File: src/rtl/multicycle_controller.sv
// multicycle_controller: Moore control FSM for a multicycle RISC-V datapath.
// It also decodes ALUControl from funct3 and ImmSrc from the opcode.
module multicycle_controller (
  input  logic       clk,
  input  logic       reset_n,
  input  logic [6:0] op,
  input  logic [2:0] funct3,
  input  logic       funct7b5,
  input  logic       Zero,
  input  logic       mem_ready,
  output logic       PCWrite,
  output logic       AdrSrc,
  output logic       IRWrite,
  output logic       RegWrite,
  output logic       MemWrite,
  output logic [1:0] ALUSrcA,
  output logic [1:0] ALUSrcB,
  output logic [1:0] ResultSrc,
  output logic [1:0] ImmSrc,
  output logic [2:0] ALUControl,
  output logic       instr_done,
  output logic       illegal_op,
  output logic [3:0] state_o
);
  localparam logic [3:0] FETCH = 4'd0, DECODE = 4'd1, MEMADR = 4'd2, MEMREAD = 4'd3,
                         MEMWB = 4'd4, MEMWRITE = 4'd5, EXECUTER = 4'd6, EXECUTEI = 4'd7,
                         ALUWB = 4'd8, BEQ = 4'd9, JAL = 4'd10;
  localparam logic [6:0] OP_LW = 7'b0000011, OP_SW = 7'b0100011, OP_R = 7'b0110011,
                         OP_I = 7'b0010011, OP_BEQ = 7'b1100011, OP_JAL = 7'b1101111;
  logic [3:0] state_q, state_d;
  logic       done_q, done_d, ill_q, ill_d;
  logic [1:0] alu_op;
  logic       branch, pc_update;
  always_comb begin
    state_d   = FETCH;
    ill_d     = 1'b0;
    AdrSrc    = 1'b0;
    IRWrite   = 1'b0;
    RegWrite  = 1'b0;
    MemWrite  = 1'b0;
    ALUSrcA   = 2'b00;
    ALUSrcB   = 2'b00;
    ResultSrc = 2'b00;
    alu_op    = 2'b00;
    branch    = 1'b0;
    pc_update = 1'b0;
    case (state_q)
      FETCH: begin
        ALUSrcB   = 2'b10;
        ResultSrc = 2'b10;
        IRWrite   = mem_ready;
        pc_update = mem_ready;
        state_d   = mem_ready ? DECODE : FETCH;
      end
      DECODE: begin
        ALUSrcA = 2'b01;
        ALUSrcB = 2'b01;
        case (op)
          OP_LW, OP_SW: state_d = MEMADR;
          OP_R:         state_d = EXECUTER;
          OP_I:         state_d = EXECUTEI;
          OP_BEQ:       state_d = BEQ;
          OP_JAL:       state_d = JAL;
          default:      ill_d   = 1'b1;
        endcase
      end
      MEMADR: begin
        ALUSrcA = 2'b10;
        ALUSrcB = 2'b01;
        state_d = (op == OP_LW) ? MEMREAD : MEMWRITE;
      end
      MEMREAD: begin
        AdrSrc  = 1'b1;
        state_d = mem_ready ? MEMWB : MEMREAD;
      end
      MEMWB: begin
        ResultSrc = 2'b01;
        RegWrite  = 1'b1;
      end
      MEMWRITE: begin
        AdrSrc   = 1'b1;
        MemWrite = 1'b1;
        state_d  = mem_ready ? FETCH : MEMWRITE;
      end
      EXECUTER: begin
        ALUSrcA = 2'b10;
        alu_op  = 2'b10;
        state_d = ALUWB;
      end
      EXECUTEI: begin
        ALUSrcA = 2'b10;
        ALUSrcB = 2'b01;
        alu_op  = 2'b10;
        state_d = ALUWB;
      end
      ALUWB: RegWrite = 1'b1;
      BEQ: begin
        ALUSrcA = 2'b10;
        alu_op  = 2'b01;
        branch  = 1'b1;
      end
      JAL: begin
        ALUSrcA   = 2'b01;
        ALUSrcB   = 2'b10;
        pc_update = 1'b1;
        state_d   = ALUWB;
      end
      default: state_d = FETCH;
    endcase
    // retire on any completing state falling back to FETCH (a stalled MEMWRITE stays put)
    done_d = (state_d == FETCH) &&
             (state_q == MEMWB || state_q == MEMWRITE || state_q == ALUWB || state_q == BEQ);
  end
  always_ff @(posedge clk or negedge reset_n)
    if (!reset_n) begin
      state_q <= FETCH;
      done_q  <= 1'b0;
      ill_q   <= 1'b0;
    end else begin
      state_q <= state_d;
      done_q  <= done_d;
      ill_q   <= ill_d;
    end
  assign PCWrite    = pc_update | (branch & Zero);
  assign ImmSrc     = (op == OP_SW) ? 2'b01 : (op == OP_BEQ) ? 2'b10 : (op == OP_JAL) ? 2'b11 : 2'b00;
  assign ALUControl = (alu_op == 2'b00) ? 3'b000 :
                      (alu_op == 2'b01) ? 3'b001 :
                      (funct3 == 3'b000) ? {2'b00, op[5] & funct7b5} :
                      (funct3 == 3'b010) ? 3'b101 :
                      (funct3 == 3'b110) ? 3'b011 :
                      (funct3 == 3'b111) ? 3'b010 : 3'b000;
  assign instr_done = done_q;
  assign illegal_op = ill_q;
  assign state_o    = state_q;
endmodule

File: config.mk
export PLATFORM = ihp-sg13g2
export DESIGN_NAME = multicycle_controller
export DESIGN_NICKNAME = d
export VERILOG_FILES = /design/src/rtl/multicycle_controller.sv
export SDC_FILE = /design/constraint.sdc
export NUM_CORES = 1
export LEC_CHECK = 0
export ABC_CLOCK_PERIOD_IN_PS = 800
export BUFFER_PORTS_ARGS = -buffer_cell sg13g2_buf_2
export CORE_AREA = 24 24 87 90
export DETAILED_ROUTE_END_ITERATION = 7
export DIE_AREA = 0 0 111 114
export GPL_ROUTABILITY_DRIVEN = 0
export PLACE_DENSITY_LB_ADDON = 0.25
export SLEW_MARGIN = 40
export SYNTH_ARGS = -nofsm -noshare
export SYNTH_HDL_FRONTEND = slang
export SYNTH_SLANG_ARGS = --single-unit
File: constraint.sdc
create_clock -name clk -period 0.8 [get_ports clk]
set_input_delay 0.16 -clock clk [delete_from_list [all_inputs] [get_ports clk]]
set_output_delay 0.16 -clock clk [all_outputs]
set_load 0.03 [all_outputs]
==> results by group, run 1 <==
Final layout
  • Area delta synth->final: 117%
  • Most frequent cells in the layout: buf_1, buf_2, buf_8
  • Commonest non-fill, non-tap cell in the layout: buf_1
  • Final core area utilization: 0.668
  • Ant diodes: 0
  • # fillers: 201
  • Layout Cell Area excl Fill: 0.00254 sq mm
  • Final #Nets: 211
  • Share of layout cells above drive strength 1: 0.482

Pwr
  • Sw Pwr: 272 uW
  • Pwr per Cell Area: 407 mW/mm^2
  • Power share of the combinational group: 0.431
  • Final total power: 1.03 mW
  • Part of the power in registers: 0.420
  • Sw frac: 0.263
  • Worst vdd ir: 4.16 mV
  • Internal power: 762 uW
  • Clock Power Share: 0.149
  • Cell leakage power: 107 nW

Floorplanning
  • Die Width: 111 um
  • DIE AREA: 0.0127 sq mm
  • Chip height: 114 um
  • Core area: 0.00380 sq mm
  • N_taps: 0
  • Starting density of the core: 0.309
  • Ports: 37
  • Core Rows: 16

Synth
  • Cell taking the most area after synthesis: dfrbpq_1
  • Ys Warns: 1
  • Post-Syn Area: 0.00117 sq mm
  • Mean Syn Cell Area: 12.1 sq um
  • Yosys reg bits: 6
  • Synth top area cells: dfrbpq_1, o21ai_1, a21oi_1
  • Sequential share of the synthesized area: 0.250
  • Cells after Synth: 97
  • Area share of the largest cell type after synthesis: 0.250
  • Distinct cells, synth: 24
  • Post-Syn Nets: 112

STA
  • PnR worst setup slack: -0.238 ns
  • Max-slew violations: 0
  • Clk_skew: 0.00155 ns
  • Tightest Pin Transition: 0.178 ns
  • Min Tclk post-route: 1.04 ns
  • Max-fanout violation count: 0
  • Setup_tns: -3.53 ns
  • Setup Viol. Count Final: 22
  • Final hold violation count: 0
  • Achievable Freq: 963 MHz
  • Max-slew headroom at the worst pin: 0.929
  • Final Cycle Share: 1.30
  • Unrepaired setup endpoints after global routing: true

Routing
  • Metal2 wire length: 2.47 mm
  • Routed Metal3 length: 1.84 mm
  • Metal4 Routed Length: 130 um
  • Pre-antenna DRT Iters: 4
  • Final wirelength: 4.44 mm
  • Starting DRT DRC Count: 64
  • Vias per inst: 5.33
  • Post-route DRC: 0
  • Antenna viol nets, final: 0
  • Total vias in the final route: 1,040
  • WL/cell: 22.8 um

Hold path
  • Hold crit path type: in -> async

Flow run
  • # Max-Cap Violations: 0

Setup path
  • Crit path capture type: output pin
  • Kind of critical path: reg -> out
  • Crit path DAT: 0.88 ns
  • Setup crit start kind: register
  • Crit path max fanout: 4
  • CP Data Required Time: 0.64 ns

Place
  • Pre-CTS setup slack: -0.170 ns
  • Placed cell area: 0.00191 sq mm
  • Dpl hpwl: 3.45 mm
  • PortBufs: 36

CTS
  • TritonCTS clock tree: built
  • Worst-Skew Late Latency: 0.14 ns
  • H-Tree Depth: 1
  • Longest Clk Path Bufs: 2
  • CTS Buf Count: 3
  • Clk slew on worst S/H paths: 0.04 ns
  • CTS sink cnt: 6
  • Post-CTS Hold Fix Bufs: 0
  • CTS root buffer: buf_2

Status
  • Status: finished with violations
  • Failing checks: negative setup slack

Global route
  • Total congestion overflow: 0
  • Initial antenna violation count: 0
  • GRT Util Overall: 0.0475
  • Vias in the first global route: 1,043
  • Largest net degree at the start of global routing: 8
  • First-pass GRT wire length: 6.72 mm
## cells by family (layout without fill, tap and decap cells)
| logic type | Yosys count | after routing | synth area share |
|---|---|---|---|
| compound gates | 23 | 23 | 0.185 |
| buf+inv | 11 | 109 | 0.0912 |
| flops | 6 | 6 | 0.250 |
| xor+xnor | 1 | 1 | 0.0124 |
| simple gates | 56 | 56 | 0.461 |
## sequential cells by signal, indices dropped and copies added (netlist names)
name / flops
illegal_op: 1
instr_done: 1
state_o: 4
## final timing paths
check | startpoint | to | slack (ns) | cells past startpoint
max | state_o[1] | ALUControl[2] | -0.24 | 4
min | reset_n | state_o[3] | 0.24 | 1
max reg2reg | state_o[0] | state_o[2] | -0.15 | 7
min reg2reg | state_o[1] | instr_done | 0.38 | 2
max in group asynchronous | reset_n | state_o[1] | 0.54 | 1
min in group clk | mem_ready | state_o[1] | 0.30 | 4
## through the flow
stage | hold WS, ns | instances
floorplan | 0.257 | 97
global placement | 0.368 | 179
detailed placement | 0.373 | 179
CTS | 0.243 | 193
global route | 0.234 | 195
finish | 0.241 | 195
## worst max-delay path: stages (launching register included)
cell,delay [ns]
dfrbpq_2,0.23
nor2b_2,0.13
nand3_1,0.14
nor3_2,0.12
buf_8,0.11
## power groups by stage
stage	combinational [mW]	sequential, mW	clock (mW)
2_1_floorplan	0.155	0.450	0
3_3_place_gp	0.311	0.436	0
3_5_place_dp	0.318	0.437	0
4_1_cts	0.382	0.432	0.158
5_1_grt	0.476	0.434	0.178
6_report	0.446	0.434	0.154
## metal layers
layer,track usage,vias to the layer above,part of all wire
Metal1,-,542,-
Metal2,0.132,466,0.56
Metal3,0.0662,32,0.41
Metal4,0.00154,0,0.029
Metal5,0,-,0
## cells in the mapped netlist, drive strengths merged
master	n
a21o	1
a21oi	8
a22oi	3
and2	4
buf	5
dfrbpq	6
inv	6
nand2	6
nand2b	8
nand3	6
nand3b	4
nor2	9
nor2b	6
nor3	7
nor4	3
o21ai	11
or2	2
or4	1
xor2	1
## area by class of cell
class / instances / area, sq um / area share
multi-input combinational: 80 / 891 / 0.350
timing repair buffer: 99 / 1280 / 0.502
clock buffer: 4 / 34.5 / 0.0136
sequential: 6 / 301 / 0.118
inverter: 6 / 39.9 / 0.0157
## repair_timing
item / 4_1_cts / 5_1_grt
setup endpoints to repair: 22 / 25
gates cloned: 0 / 0
pin swaps: 13 / 13
setup buffers: 12 / 4
gates resized for setup: 42 / 24
Power figures use the tool's default switching activity.
==> inputs of run 2 (changes only) <==
--- a/config.mk
+++ b/config.mk
@@ -12,6 +12,7 @@
 export DIE_AREA = 0 0 111 114
 export GPL_ROUTABILITY_DRIVEN = 0
 export PLACE_DENSITY_LB_ADDON = 0.25
+export REMOVE_ABC_BUFFERS = 1
 export SLEW_MARGIN = 40
 export SYNTH_ARGS = -nofsm -noshare
 export SYNTH_HDL_FRONTEND = slang
==> results by group, run 2 (synthesis gave the netlist of run 1 again) <==
Floorplanning
  • Core area: 0.00380 sq mm
  • Core Rows: 16
  • Die Width: 111 um
  • N_taps: 0
  • Chip height: 114 um
  • Ports: 37
  • DIE AREA: 0.0127 sq mm
  • Starting density of the core: 0.309

Setup path
  • Crit path max fanout: 7
  • CP Data Required Time: 0.64 ns
  • Kind of critical path: reg -> out
  • Crit path capture type: output pin
  • Crit path DAT: 0.90 ns
  • Setup crit start kind: register
  • R2r setup slk: -0.14 ns

STA
  • PnR worst setup slack: -0.260 ns
  • Achievable Freq: 943 MHz
  • Setup_tns: -3.63 ns
  • Setup Viol. Count Final: 21
  • Final hold violation count: 0
  • Min Tclk post-route: 1.06 ns
  • Unrepaired setup endpoints after global routing: true
  • Final Cycle Share: 1.33
  • Max-slew violations: 0
  • Max-slew headroom at the worst pin: 0.945
  • Hold Slack: 0.240 ns
  • Clk_skew: 0.00699 ns
  • Max-fanout violation count: 0
  • Tightest Pin Transition: 0.138 ns

Routing
  • Metal2 wire length: 2.40 mm
  • Metal4 Routed Length: 109 um
  • Total vias in the final route: 999
  • WL/cell: 22.7 um
  • Final wirelength: 4.31 mm
  • Post-route DRC: 0
  • Antenna viol nets, final: 0
  • Pre-antenna DRT Iters: 4
  • Starting DRT DRC Count: 44
  • Top layer reached by signal wires: Metal4
  • Vias per inst: 5.26
  • Routed Metal3 length: 1.80 mm

Final layout
  • Cell Count, Final, Fillers Out: 190
  • Area delta synth->final: 101%
  • Most frequent cells in the layout: buf_2, buf_1, buf_8
  • Ant diodes: 0
  • Max reg flops: 4
  • Layout Cell Area excl Fill: 0.00236 sq mm
  • Final #Nets: 207
  • # fillers: 196
  • Final core area utilization: 0.619
  • Share of layout cells above drive strength 1: 0.468

CTS
  • Clk slew on worst S/H paths: 0.04 ns
  • CTS root buffer: buf_2
  • Worst-Skew Late Latency: 0.15 ns
  • TritonCTS clock tree: built
  • Longest Clk Path Bufs: 2
  • CTS sink cnt: 6
  • H-Tree Depth: 1
  • CTS Buf Count: 3
  • Post-CTS Hold Fix Bufs: 0

Place
  • Placed cell area: 0.00177 sq mm
  • Pre-CTS setup slack: -0.147 ns
  • Placed Cells: 173
  • Dpl hpwl: 3.28 mm
  • PortBufs: 36

Hold path
  • Hold crit path type: in -> async

Global route
  • First-pass GRT wire length: 6.31 mm
  • Initial antenna violation count: 0
  • Total congestion overflow: 0
  • GRT Util Overall: 0.0449
  • Vias in the first global route: 1,000
  • Largest net degree at the start of global routing: 9

Pwr
  • Cell leakage power: 116 nW
  • Final total power: 963 uW
  • Pwr per Cell Area: 409 mW/mm^2
  • Worst vdd ir: 3.53 mV

Status
  • Status: finished with violations
  • Failing checks: negative setup slack

Flow run
  • # Max-Cap Violations: 0
-- run 2: cell types whose count changed in the layout (fill, tap and decap cells not counted), moves of 2 or more --
| cell | change |
|---|---|
| nor3_1 | +2 |
| nor2_1 | +4 |
| a21oi_2 | -2 |
| buf_2 | +9 |
| nor2_2 | -4 |
| nor3_2 | -2 |
| buf_1 | -6 |
| a21oi_1 | +2 |
| buf_8 | -8 |
-- run 2: what timing repair did --
item,4_1_cts,5_1_grt
setup endpoints to repair,24,26
resized for setup,33,39
setup buffers,11,10
pin swaps,6,9
-- run 2: worst paths after layout --
kind / endpoint / cells after the start / startpoint
worst max register to register: state_o[0] / 7 / state_o[1]
worst min-delay path: state_o[0] / 1 / reset_n
min in group clk: instr_done / 3 / mem_ready
worst max-delay path: PCWrite / 5 / state_o[0]
max in group asynchronous: illegal_op / 1 / reset_n
worst min register to register: state_o[2] / 3 / state_o[2]
-- run 2: worst max-delay path, stage by stage, from the launching register on --
cell and delay (ns):
dfrbpq_2 0.23, buf_2 0.10, a22oi_1 0.06, o21ai_1 0.11, nor2b_2 0.15, buf_8 0.09
-- run 2: power by group --
part,switching (mW),internal [mW],total [mW]
clock,0.0700,0.0736,0.144
sequential,0.00995,0.425,0.435
combinational,0.185,0.200,0.385
-- run 2: cell type report --
class                      count  area [sq um]  area share
timing repair buffer          95          1130       0.481
multi-input combinational     80           858       0.364
sequential                     6           301       0.128
clock buffer                   3          27.2      0.0116
inverter                       6          36.3      0.0154
-- run 2: metal layers --
layer | up-vias | global-route usage
Metal1 | 526 | -
Metal2 | 449 | 0.115
Metal3 | 24 | 0.0705
Metal4 | 0 | 0
Metal5 | - | 0
==> inputs of run 3 (changes only) <==
--- a/config.mk
+++ b/config.mk
@@ -7,12 +7,15 @@
 export LEC_CHECK = 0
 export ABC_CLOCK_PERIOD_IN_PS = 800
 export BUFFER_PORTS_ARGS = -buffer_cell sg13g2_buf_2
-export CORE_AREA = 24 24 87 90
+export CELL_PAD_IN_SITES_DETAIL_PLACEMENT = 0
+export CELL_PAD_IN_SITES_GLOBAL_PLACEMENT = 1
+export CORE_AREA = 24 24 88 91
 export DETAILED_ROUTE_END_ITERATION = 7
-export DIE_AREA = 0 0 111 114
+export DIE_AREA = 0 0 112 115
 export GPL_ROUTABILITY_DRIVEN = 0
 export PLACE_DENSITY_LB_ADDON = 0.25
 export REMOVE_ABC_BUFFERS = 1
+export SETUP_SLACK_MARGIN = 0.4
 export SLEW_MARGIN = 40
 export SYNTH_ARGS = -nofsm -noshare
 export SYNTH_HDL_FRONTEND = slang
==> results by group, run 3 (synthesis gave the netlist of run 1 again) <==
Place
  • Dpl hpwl: 3.19 mm
  • Placed cell area: 0.00177 sq mm
  • Placed Cells: 173
  • PortBufs: 36
  • Pre-CTS setup slack: -0.145 ns

Floorplanning
  • N_taps: 0
  • Die Width: 112 um
  • Core Rows: 17
  • Core area: 0.00410 sq mm
  • Starting density of the core: 0.286
  • Ports: 37
  • Chip height: 115 um
  • DIE AREA: 0.0129 sq mm

Final layout
  • Ant diodes: 0
  • # fillers: 200
  • Share of layout cells above drive strength 1: 0.512
  • Max reg flops: 4
  • Most frequent cells in the layout: buf_1, buf_2, buf_8
  • Area delta synth->final: 121%
  • Cell Count, Final, Fillers Out: 201
  • Commonest non-fill, non-tap cell in the layout: buf_1
  • Final #Nets: 218
  • Layout Cell Area excl Fill: 0.00260 sq mm

Setup path
  • Worst path cell trace: buf_2 -> nand2b_1 -> or2_1 -> a21oi_2 -> buf_8
  • R2r setup slk: -0.24 ns
  • Crit path DAT: 0.92 ns
  • Crit path max fanout: 6
  • R2R depth: 9
  • Kind of critical path: reg -> out
  • CP Data Required Time: 0.64 ns
  • Worst r2r dst: state_o[0]
  • Crit path capture type: output pin
  • Setup crit start kind: register
  • CP Buf/Inv Count: 2
  • Worst path max stage delay: 0.23 ns
  • Slowest library cell on the worst path: dfrbpq_2
  • Reg2Reg Launch Point: state_o[0]
  • Worst path top cell family by delay: simple AND/OR/NAND/NOR gates

CTS
  • Clk slew on worst S/H paths: 0.04 ns
  • CTS root buffer: buf_2
  • TritonCTS clock tree: built
  • Worst-Skew Late Latency: 0.15 ns
  • CTS sink cnt: 6
  • Longest Clk Path Bufs: 2
  • Post-CTS Hold Fix Bufs: 0
  • H-Tree Depth: 1
  • CTS Buf Count: 3

STA
  • Max-slew violations: 0
  • Min Tclk post-route: 1.08 ns
  • Tightest Pin Transition: 0.170 ns
  • PnR worst setup slack: -0.284 ns
  • Max-slew headroom at the worst pin: 0.932
  • Max-fanout violation count: 0
  • Achievable Freq: 922 MHz
  • Final hold violation count: 0
  • Final Cycle Share: 1.36
  • Unrepaired setup endpoints after global routing: true
  • Setup Viol. Count Final: 23
  • Clk_skew: 0.00677 ns

Global route
  • GRT Max-Usage Layer: Metal2
  • GRT Util Overall: 0.0461
  • Metal3 usage: 0.0666
  • Global Route Metal4 Usage: 0
  • First-pass GRT wire length: 6.52 mm
  • Total congestion overflow: 0
  • Metal2 GRT Util: 0.126
  • Vias in the first global route: 1,010
  • Initial antenna violation count: 0
  • Largest net degree at the start of global routing: 8

Pwr
  • Cell leakage power: 127 nW
  • Pwr per Cell Area: 397 mW/mm^2
  • Worst vdd ir: 4.32 mV

Routing
  • Metal2 wire length: 2.78 mm
  • Final wirelength: 4.68 mm
  • Metal4 Routed Length: 98 um
  • Starting DRT DRC Count: 77
  • Pre-antenna DRT Iters: 4
  • Antenna viol nets, final: 0
  • Routed Metal3 length: 1.80 mm
  • Vias per inst: 5.24
  • Total vias in the final route: 1,053
  • WL/cell: 23.3 um
  • Post-route DRC: 0

Flow run
  • # Max-Cap Violations: 0

Status
  • Failing checks: negative setup slack
  • Status: finished with violations

Hold path
  • Hold crit path type: in -> async
-- run 3: cell types whose count changed in the layout (fill, tap and decap cells not counted), sizes merged --
cell,previous run,this run
buf,98,109
-- run 3: cell type report --
type / count / area, sq um / area share
Multi-Input combinational cell: 80 / 902 / 0.347
Clock buffer: 3 / 27.2 / 0.0105
Inverter: 6 / 34.5 / 0.0133
Sequential cell: 6 / 303 / 0.117
Timing Repair Buffer: 106 / 1330 / 0.512
-- run 3: repair_timing --
action,in CTS,in global routing
pin swaps,10,16
setup buffers,17,8
endpoints found under the setup margin,28,28
gates resized for setup,57,37
-- run 3: stage by stage --
| step | hold WS [ns] | utilization | setup TNS, ns | total power, mW |
|---|---|---|---|---|
| finish | 0.243 | 0.633 | -4.40 | 1.03 |
| CTS | 0.239 | 0.557 | -3.69 | 0.956 |
| global route | 0.227 | 0.633 | -6.05 | 1.09 |
| detailed placement | 0.392 | 0.431 | -1.84 | 0.715 |
| global placement | 0.390 | 0.431 | -1.51 | 0.713 |
| floorplan | 0.257 | - | -3.92 | 0.574 |
-- run 3: routing by layer --
| layer | share of wire | up-vias |
|---|---|---|
| Metal2 | 0.59 | 480 |
| Metal4 | 0.021 | 0 |
| Metal5 | 0 | - |
| Metal1 | - | 549 |
| Metal3 | 0.38 | 24 |
-- run 3: worst max path at each step --
stage | start | end | slack [ns] | depth (start not counted)
final | state_o[3] | ALUSrcA[0] | -0.28 | 5
after global routing | state_o[3] | PCWrite | -0.37 | 5
after CTS | state_o[3] | PCWrite | -0.25 | 6
after detailed placement | op[4] | ImmSrc[0] | -0.15 | 6
after global placement | op[4] | ImmSrc[0] | -0.13 | 6
after floorplan | state_o[1] | ALUControl[2] | -0.42 | 3
-- run 3: worst register-to-register path, stage by stage, from the launching register on --
cell and delay (ns):
dfrbpq_2 0.22, buf_2 0.09, nand2b_2 0.06, nor2_2 0.10, buf_1 0.09, buf_1 0.06
buf_1 0.06, buf_1 0.06, nand3_1 0.09, a21oi_1 0.09
-- run 3: power by group --
part	switching, mW	internal, mW	total [mW]
registers	0.00967	0.425	0.435
clock network	0.0698	0.0737	0.144
logic	0.200	0.252	0.452
